[src/rtl/mbist_pkg.sv]
// Shared types and March C- element table for the memory-BIST controller.
package mbist_pkg;

    localparam int unsigned ADDR_W_DEF = 6;
    localparam int unsigned DATA_W_DEF = 8;
    localparam int unsigned DEPTH_DEF  = 1 << ADDR_W_DEF;
    localparam int unsigned ELEM_W     = 3;

    // Background selectors; expanded to the full data width in the controller.
    localparam logic BG_ZERO = 1'b0;
    localparam logic BG_ONE  = 1'b1;

    typedef enum logic [2:0] {
        ST_IDLE     = 3'd0,
        ST_WR       = 3'd1,
        ST_RD_ISSUE = 3'd2,
        ST_RD_CHECK = 3'd3,
        ST_DONE     = 3'd4
    } state_e;

    typedef enum logic [ELEM_W-1:0] {
        ELEM_0 = 3'd0,
        ELEM_1 = 3'd1,
        ELEM_2 = 3'd2,
        ELEM_3 = 3'd3,
        ELEM_4 = 3'd4,
        ELEM_5 = 3'd5
    } elem_e;

    typedef enum logic {
        DIR_UP   = 1'b0,
        DIR_DOWN = 1'b1
    } dir_e;

    typedef struct packed {
        dir_e dir;
        logic has_read;
        logic has_write;
        logic rd_bg;
        logic wr_bg;
    } elem_cfg_t;

    function automatic elem_cfg_t elem_cfg(input elem_e e);
        elem_cfg_t c;
        case (e)
            ELEM_0:  c = '{dir: DIR_UP,   has_read: 1'b0, has_write: 1'b1, rd_bg: BG_ZERO, wr_bg: BG_ZERO};
            ELEM_1:  c = '{dir: DIR_UP,   has_read: 1'b1, has_write: 1'b1, rd_bg: BG_ZERO, wr_bg: BG_ONE};
            ELEM_2:  c = '{dir: DIR_UP,   has_read: 1'b1, has_write: 1'b1, rd_bg: BG_ONE,  wr_bg: BG_ZERO};
            ELEM_3:  c = '{dir: DIR_DOWN, has_read: 1'b1, has_write: 1'b1, rd_bg: BG_ZERO, wr_bg: BG_ONE};
            ELEM_4:  c = '{dir: DIR_DOWN, has_read: 1'b1, has_write: 1'b1, rd_bg: BG_ONE,  wr_bg: BG_ZERO};
            default: c = '{dir: DIR_UP,   has_read: 1'b1, has_write: 1'b0, rd_bg: BG_ZERO, wr_bg: BG_ZERO};
        endcase
        return c;
    endfunction

    // First operation performed at every address of an element.
    function automatic state_e first_op(input elem_e e);
        return elem_cfg(e).has_read ? ST_RD_ISSUE : ST_WR;
    endfunction

endpackage

[src/rtl/mbist_addr_gen.sv]
// Up/down address counter for the March sequencer; direction is latched on load.
module mbist_addr_gen
    import mbist_pkg::*;
#(
    parameter int unsigned ADDR_W = ADDR_W_DEF
) (
    input  logic              clk,
    input  logic              rst_n,
    input  logic              load,
    input  logic              inc,
    input  dir_e              dir,
    output logic [ADDR_W-1:0] addr,
    output logic              last_c
);

    dir_e dir_q;

    always_ff @(posedge clk or negedge rst_n) begin
        if (!rst_n) begin
            addr  <= '0;
            dir_q <= DIR_UP;
        end else if (load) begin
            addr  <= (dir == DIR_DOWN) ? '1 : '0;
            dir_q <= dir;
        end else if (inc) begin
            addr  <= (dir_q == DIR_UP) ? addr + ADDR_W'(1) : addr - ADDR_W'(1);
        end
    end

    always_comb begin
        last_c = (dir_q == DIR_UP) ? (addr == '1) : (addr == '0);
    end

endmodule

[src/rtl/mbist_march_ctrl.sv]
// March C- memory-BIST controller with first-mismatch capture.
// Optional MBIST_STOP_ON_FAIL_EN: end the run at the first read mismatch.
module mbist_march_ctrl
    import mbist_pkg::*;
#(
    parameter int unsigned ADDR_W = ADDR_W_DEF,
    parameter int unsigned DATA_W = DATA_W_DEF
) (
    input  logic              clk,
    input  logic              rst_n,
    input  logic              start,
    output logic [ADDR_W-1:0] ramaddr,
    output logic [DATA_W-1:0] ramin,
    output logic              rwbar,
    output logic              cs,
    input  logic [DATA_W-1:0] ramout,
    output logic              busy,
    output logic              done,
    output logic              fail,
    output logic [ADDR_W-1:0] fail_addr,
    output logic [ELEM_W-1:0] fail_elem,
    output logic [DATA_W-1:0] fail_data
);

`ifdef MBIST_STOP_ON_FAIL_EN
    localparam logic STOP_ON_FAIL = 1'b1;
`else
    localparam logic STOP_ON_FAIL = 1'b0;
`endif

    state_e            state_q, state_d;
    elem_e             elem_q, elem_d;
    logic              ag_load, ag_inc;
    dir_e              ag_dir;
    logic [ADDR_W-1:0] addr;
    logic              addr_last_c;
    logic              diag_clr, diag_cap;

    elem_cfg_t         cfg_c;
    logic [DATA_W-1:0] exp_c;
    logic              mismatch_c;
    elem_e             adv_elem_c;
    state_e            adv_state_c;
    dir_e              adv_dir_c;
    logic              adv_done_c;

    mbist_addr_gen #(.ADDR_W(ADDR_W)) u_addr_gen (
        .clk    (clk),
        .rst_n  (rst_n),
        .load   (ag_load),
        .inc    (ag_inc),
        .dir    (ag_dir),
        .addr   (addr),
        .last_c (addr_last_c)
    );

    assign ramaddr = addr;

    // Current element decode and read compare.
    always_comb begin
        cfg_c      = elem_cfg(elem_q);
        exp_c      = {DATA_W{cfg_c.rd_bg}};
        mismatch_c = (state_q == ST_RD_CHECK) && (ramout != exp_c);
    end

    // Where the sequencer goes after the last operation of the current element.
    always_comb begin
        adv_done_c  = (elem_q == ELEM_5);
        adv_elem_c  = adv_done_c ? elem_q : elem_e'(3'(elem_q) + 3'd1);
        adv_state_c = adv_done_c ? ST_DONE : first_op(adv_elem_c);
        adv_dir_c   = adv_done_c ? DIR_UP : elem_cfg(adv_elem_c).dir;
    end

    always_ff @(posedge clk or negedge rst_n) begin
        if (!rst_n) begin
            state_q <= ST_IDLE;
            elem_q  <= ELEM_0;
        end else begin
            state_q <= state_d;
            elem_q  <= elem_d;
        end
    end

    always_comb begin
        state_d  = state_q;
        elem_d   = elem_q;
        ag_load  = 1'b0;
        ag_inc   = 1'b0;
        ag_dir   = DIR_UP;
        diag_clr = 1'b0;
        diag_cap = 1'b0;
        case (state_q)
            ST_IDLE, ST_DONE: begin
                if (start) begin
                    state_d  = first_op(ELEM_0);
                    elem_d   = ELEM_0;
                    ag_load  = 1'b1;
                    ag_dir   = elem_cfg(ELEM_0).dir;
                    diag_clr = 1'b1;
                end
            end
            ST_WR: begin
                if (addr_last_c) begin
                    state_d = adv_state_c;
                    elem_d  = adv_elem_c;
                    ag_load = 1'b1;
                    ag_dir  = adv_dir_c;
                end else begin
                    ag_inc  = 1'b1;
                    state_d = first_op(elem_q);
                end
            end
            ST_RD_ISSUE: begin
                state_d = ST_RD_CHECK;
            end
            ST_RD_CHECK: begin
                diag_cap = mismatch_c && !fail;
                if (STOP_ON_FAIL && mismatch_c) begin
                    // Reloading the counter parks the address bus at 0 in DONE.
                    state_d = ST_DONE;
                    ag_load = 1'b1;
                    ag_dir  = DIR_UP;
                end else if (cfg_c.has_write) begin
                    state_d = ST_WR;
                end else if (addr_last_c) begin
                    state_d = adv_state_c;
                    elem_d  = adv_elem_c;
                    ag_load = 1'b1;
                    ag_dir  = adv_dir_c;
                end else begin
                    ag_inc  = 1'b1;
                    state_d = ST_RD_ISSUE;
                end
            end
            default: begin
                state_d = ST_IDLE;
            end
        endcase
    end

    // SRAM controls and status are registered from the next-state decode.
    always_ff @(posedge clk or negedge rst_n) begin
        if (!rst_n) begin
            cs    <= 1'b0;
            rwbar <= 1'b1;
            ramin <= '0;
            busy  <= 1'b0;
            done  <= 1'b0;
        end else begin
            cs    <= (state_d == ST_WR) || (state_d == ST_RD_ISSUE) || (state_d == ST_RD_CHECK);
            rwbar <= (state_d != ST_WR);
            ramin <= (state_d == ST_WR) ? {DATA_W{elem_cfg(elem_d).wr_bg}} : '0;
            busy  <= (state_d == ST_WR) || (state_d == ST_RD_ISSUE) || (state_d == ST_RD_CHECK);
            done  <= (state_d == ST_DONE);
        end
    end

    always_ff @(posedge clk or negedge rst_n) begin
        if (!rst_n) begin
            fail      <= 1'b0;
            fail_addr <= '0;
            fail_elem <= '0;
            fail_data <= '0;
        end else if (diag_clr) begin
            fail      <= 1'b0;
            fail_addr <= '0;
            fail_elem <= '0;
            fail_data <= '0;
        end else if (diag_cap) begin
            fail      <= 1'b1;
            fail_addr <= addr;
            fail_elem <= 3'(elem_q);
            fail_data <= ramout;
        end
    end

endmodule

[config.mk]
export PLATFORM = ihp-sg13g2
export DESIGN_NAME = mbist_march_ctrl
export DESIGN_NICKNAME = d
export VERILOG_FILES = /design/src/rtl/mbist_pkg.sv /design/src/rtl/mbist_addr_gen.sv /design/src/rtl/mbist_march_ctrl.sv
export SDC_FILE = /design/constraint.sdc
export NUM_CORES = 1
export LEC_CHECK = 0
export ABC_AREA = 1
export BUFFER_PORTS_ARGS = -buffer_cell sg13g2_buf_1
export CAP_MARGIN = 0
export CORE_UTILIZATION = 30
export CTS_CLUSTER_DIAMETER = 150
export DETAILED_ROUTE_END_ITERATION = 10
export GPL_ROUTABILITY_DRIVEN = 1
export PLACE_DENSITY = 0.52
export RECOVER_POWER = 50
export REMOVE_ABC_BUFFERS = 1
export SLEW_MARGIN = 20
export SYNTH_ARGS = -nofsm -noshare
export SYNTH_HDL_FRONTEND = slang
export SYNTH_SLANG_ARGS = --single-unit
[constraint.sdc]
create_clock -name clk -period 2.85 [get_ports clk]
set_input_delay 0.57 -clock clk [delete_from_list [all_inputs] [get_ports clk]]
set_output_delay 0.57 -clock clk [all_outputs]
set_load 0.05 [all_outputs]
Word-level counts from Yosys, hierarchy flattened
Cells that the tools add are included.
- add/subtract/negate cells: 3
- eq/ne operators: 24
- mux-type cells: 45
- reductions and logical operators: 13
- operator list (operator ; count):
    2-to-1 mux 6 bit ; 6
    2-to-1 mux 3 bit ; 11
    equality test 3 x 2 -> 1 bit, second input constant ; 10
    case mux 5 bit (5 select lines) ; 1
    2-to-1 mux 8 bit ; 3
    case mux 4 bit (5 select lines) ; 1
    equality test 3 bit, second input constant ; 6
    equality test 3 x 1 -> 1 bit, second input constant ; 5
    2-to-1 mux 1 bit ; 13
    zero test 3 bit ; 4
    case mux 3 bit (4 select lines) ; 1
    case mux 3 bit (3 select lines) ; 1
    2-to-1 mux 4 bit ; 2
    inequality test 8 bit ; 1
    adder 6 x 1 -> 6 bit, second input constant ; 1
    equality test 6 bit, second input constant ; 1
    zero test 6 bit ; 1
    subtractor 6 x 1 -> 6 bit, second input constant ; 1
    case mux 1 bit (5 select lines) ; 1
    2-to-1 mux 2 bit ; 2
    case mux 1 bit (2 select lines) ; 2
    nonzero test 2 bit ; 2
    adder 3 x 1 -> 3 bit, second input constant ; 1
    inequality test 3 x 1 -> 1 bit, second input constant ; 1
    other kinds (5) ; 7
- flip-flop bits (word level): 42
- bits of input ports: 11
- output and inout port bits: 36
- word-level logic and storage cells: 97

Logic depth before layout (Yosys ltp)
- word-level depth: 12
- mapped depth: 13
- depth with buffers taken out: 12

Modules after synthesis
From an unflattened synthesis, not the netlist that was laid out.
- cells, all modules: 260
- area total of the unflattened synthesis: 3590.6 um2
- modules (own cells, without submodules) (module ; instances ; cells each ; area each (um2) ; sequential area each (um2)):
    mbist_march_ctrl ; 1 ; 186 ; 2636.3 ; 1322.7
    mbist_addr_gen ; 1 ; 74 ; 954.3 ; 342.9

Least setup slack after synthesis
No wires, ideal clock.
- path type: input to register
- start: input port ramout[3]
- end: register fail_data[1]
- library setup time: 0.127 ns
- arrival time: 1.219 ns
- data required time: 2.723 ns
- path slack: 1.504 ns
- stages: 8
- path buffers: 1
- cells stage by stage: inv_1 > nand4_1 > nor3_2 > nor3_2 > nand2_2 > buf_4 > nand3_1 > o21ai_1
- cells in the longest elaborated chain, start to end: 5
- RTL lines (what ; line ; RTL):
    from (decl) ; mbist_march_ctrl.sv:16 ; input logic [DATA_W-1:0] ramout,
    inequality test 8 bit ; mbist_march_ctrl.sv:63 ; mismatch_c = (state_q == ST_RD_CHECK) && (ramout != exp_c);
    logical AND 1 bit ; mbist_march_ctrl.sv:63 ;
    logical AND 1 bit ; mbist_march_ctrl.sv:117 ; diag_cap = mismatch_c && !fail;
    2-to-1 mux 1 bit ; mbist_march_ctrl.sv:92 ; case (state_q)
    nonzero test 2 bit (no source line) ; -- ;
    to (signal assigned) ; mbist_march_ctrl.sv:173 ; fail_data <= ramout;
    to (decl) ; mbist_march_ctrl.sv:22 ; output logic [DATA_W-1:0] fail_data
No other way between the ends.
A chain may end at the register's enable or synchronous reset.

Final worst setup path
- start: input port ramout[0]
- end: register fail_data[2]
Same word-level chain as after synthesis.

==> implementation parameters <==
Parameter                              Value

Worst setup path
  Setup CP Type    in -> reg
  Critical Path Start Type    input port
  Type of element capturing the critical path    flip-flop
  CP max FO    8
  Arrival time worst endpoint    1.64 ns
  Number of cell instances on the worst register-to-register path    11
  R2r setup slk    1.36 ns
  Reg-to-reg startpoint    u_addr_gen.dir_q$_DFFE_PN0P_
  Capture point of the worst reg-to-reg path    ramin[6]$_DFF_PN0_
  WP data required    2.94 ns

GRT
  Antenna violations before repair    0
  Pin count of the biggest net entering global routing    9
  Number of global-route vias before repair    1,790
  Global-route wire length before repair    11.33 mm
  Overflow after GRT    0
  All-Layer GR Usage    4.856%

Worst hold path
  Hold Crit Start    fail_data[7]$_DFFE_PN0P_
  Destination of the worst hold path    fail_data[7]$_DFFE_PN0P_
  Worst hold path type    reg -> reg
  Hold Crit Depth    2

Clocking
  Buffers inserted during post-CTS setup optimization    0
  TritonCTS clock tree    built
  CTS root buf    buf_4
  Insertion delay of the later-clocked pin in the worst-skew pair    0.23 ns
  Post_cts resized    0
  Depth of the CTS H-tree    3
  Hold buffer count at CTS    0
  Maximum number of buffers from clock root to sink    2
  Clock transition time at the flip-flop clock pins of the worst setup and hold paths    0.04 ns
  TritonCTS buffer count    9
  Sinks on Clock Net    34

Finish
  Area overhead of the layout relative to synthesis    10.78%
  Antenna fix cells    0
  Ratio of cells with drive above 1 in the final layout    12.26%
  Filler instances    812
  Net count reported at finish    317

Timing
  Crit path time final    1.554 ns
  Setup repair after global routing missed its margin    no
  Hold slack final    0.2942 ns
  Number of failing hold endpoints at the final stage    0
  Max Clk Rate    0.6436 GHz
  Transition time at the pin with the least slew margin    0.3169 ns
  Setup violations, final    0
  Slew Limit Headroom    87.36%
  Fraction of the cycle the final worst path needs    54.52%
  Pins Over Slew Limit    0
  Number of max-fanout violations in the final report    0
  Fin Clk Skew    0.004245 ns
  Summed negative setup slack over all endpoints    0 ns

Floorplanning
  Row cnt    28
  Initial Util    31.23%
  Tapcells inserted    0
  Core region area    11,580 um2
  Die width    144.8 um
  Number of ports placed on the die boundary    47
  Height of the die    144.8 um
  Die Outline Area    20,970 um2

Detailed routing
  Post-route DRC    0
  Number of DRC markers in iteration 0    97
  DR WL Metal3    3.300 mm
  Routed Antenna Nets    0
  Total routed wire length on the Metal2 layer    3.747 mm
  Routed wire per std cell    22.80 um
  Routed Metal4 length    21 um
  Total routed wirelength    7.069 mm
  Total number of vias    1,737
  Count of TritonRoute iterations in the first routing pass    4
  Vias per cell    5.603

Synth
  Main combinational cell family by area after synthesis    simple AND/OR/NAND/NOR gates
  Xor/xnor cell area share of the yosys netlist    2.006%
  FF+latch count, synth    34
  Share of synthesized cell area in and, or, nand and nor gates    31.30%
  Share of synthesized area spent on multiplexers    0%
  Cell area after technology mapping    3618 um2
  Avg Cell Area, Syn    14.36 um2
  Number of warnings issued by yosys    1
  Distinct cell type count after synthesis    28
  Sequential share of the synthesized area    46.04%
  Complex-gate fraction of the synthesized area    10.27%
  Count of mapped cells out of synthesis    252
  Top_reg_cell synth    dfrbpq_1

Power
  Max VDD drop    9.698 mV
  Power density over cell area    528.6 nW/um2
  Power, Total    2119 uW
  Leakage power total    0.4798 uW

Flow run
  Count of maximum capacitance violations    0

Outcome
  Result of the run    finished clean

Placement
  Post-DP HPWL    5.624 mm
  Count of port buffers added during placement    46
  Gp weighted congestion    0.5573
-- critical path, cell delays in order --
cell	delay [ns]
buf_1	0.06
inv_1	0.06
nand4_1	0.15
nor3_1	0.16
nor3_2	0.06
nand2_2	0.07
buf_1	0.17
buf_1	0.18
nand3_1	0.10
o21ai_1	0.06
-- power by group --
group	total [uW]	internal [uW]	switching (uW)
combinational	931	269	662
sequential	944	859	85.4
clock	243	122	121
-- sequential cells by signal, indices dropped and copies added, names as in the netlist --
register and flops:
elem_q 3, u_addr_gen.addr 6, busy 1, fail_addr 6
fail 1, fail_elem 3, done 1, fail_data 8
ramin 1, rwbar 1, u_addr_gen.dir_q 1, state_q 2
-- layout by cell type, fill, tap and decap left out, drive strengths merged --
master  Yosys  final
and2        1      1
xnor2       5      5
nor2       21     21
nand3b      3      3
nor3        8      8
o21ai      21     21
a22oi       7      7
nor2b       3      3
inv        35     41
nand2b      3      3
nor4        2      2
nand4       2      2
a21o        1      1
dfrbpq     34     34
a21oi       9      9
nand2      53     53
nand3      29     29
buf        15     67
-- cells in the mapped netlist (all sizes together) (3+ instances only) --
cell type | count | share of area, %
a21oi | 9 | 2.6
a22oi | 7 | 2.1
buf | 15 | 4.6
dfrbpq | 34 | 46
inv | 35 | 5.8
nand2 | 53 | 12
nand2b | 3 | 0.90
nand3 | 29 | 7.3
nand3b | 3 | 1.1
nor2 | 21 | 5.1
nor2b | 3 | 0.75
nor3 | 8 | 2.8
o21ai | 21 | 5.3
xnor2 | 5 | 2.0
-- routing by layer --
metal,share of wire (%),up-vias,track usage (%)
Metal1,-,952,-
Metal5,0,-,0
Metal2,53,781,12.00
Metal3,47,4,7.910
Metal4,0.30,0,0
-- worst max-delay path by stage --
stage / cells past startpoint / endpoint / start / slack, ns
6_report: 10 / fail_data[2]$_DFFE_PN0P_ / ramout[0] / 1.30
5_1_grt: 11 / ramin[6]$_DFF_PN0_ / u_addr_gen.dir_q$_DFFE_PN0P_ / 1.17
4_1_cts: 10 / fail_data[2]$_DFFE_PN0P_ / ramout[2] / 1.32
3_5_place_dp: 10 / fail_data[2]$_DFFE_PN0P_ / ramout[2] / 1.09
3_3_place_gp: 10 / fail_data[2]$_DFFE_PN0P_ / ramout[3] / 1.12
2_1_floorplan: 0 / ramin[0] / ramin[6]$_DFF_PN0_ / 1.03
-- area by class of cell --
cell class	count	area, um2	share of cell area, %
clock inverter	6	32.66	0.8148
timing repair buffer	58	420.9	10.50
sequential	34	1666	41.56
clock buffer	9	130.6	3.259
multi-input combinational	168	1562	38.98
inverter	35	196.0	4.889
-- stage by stage --
stage | area [um2] | setup WS (ns) | util (%) | instances
finish | 4008 | 1.296 | 34.60 | 310
global route | 4008 | 1.173 | 34.60 | 310
CTS | 4037 | 1.318 | 34.85 | 310
detailed placement | 3874 | 1.089 | 33.44 | 295
global placement | 3874 | 1.119 | 33.44 | 295
floorplan | 3453 | 1.026 | - | 237
-- cell families after synthesis --
group,count (synthesis)
simple gates,125
buf+inv,50
compound gates,38
flops,34
xor+xnor,5
Power figures use the tool's default switching activity.
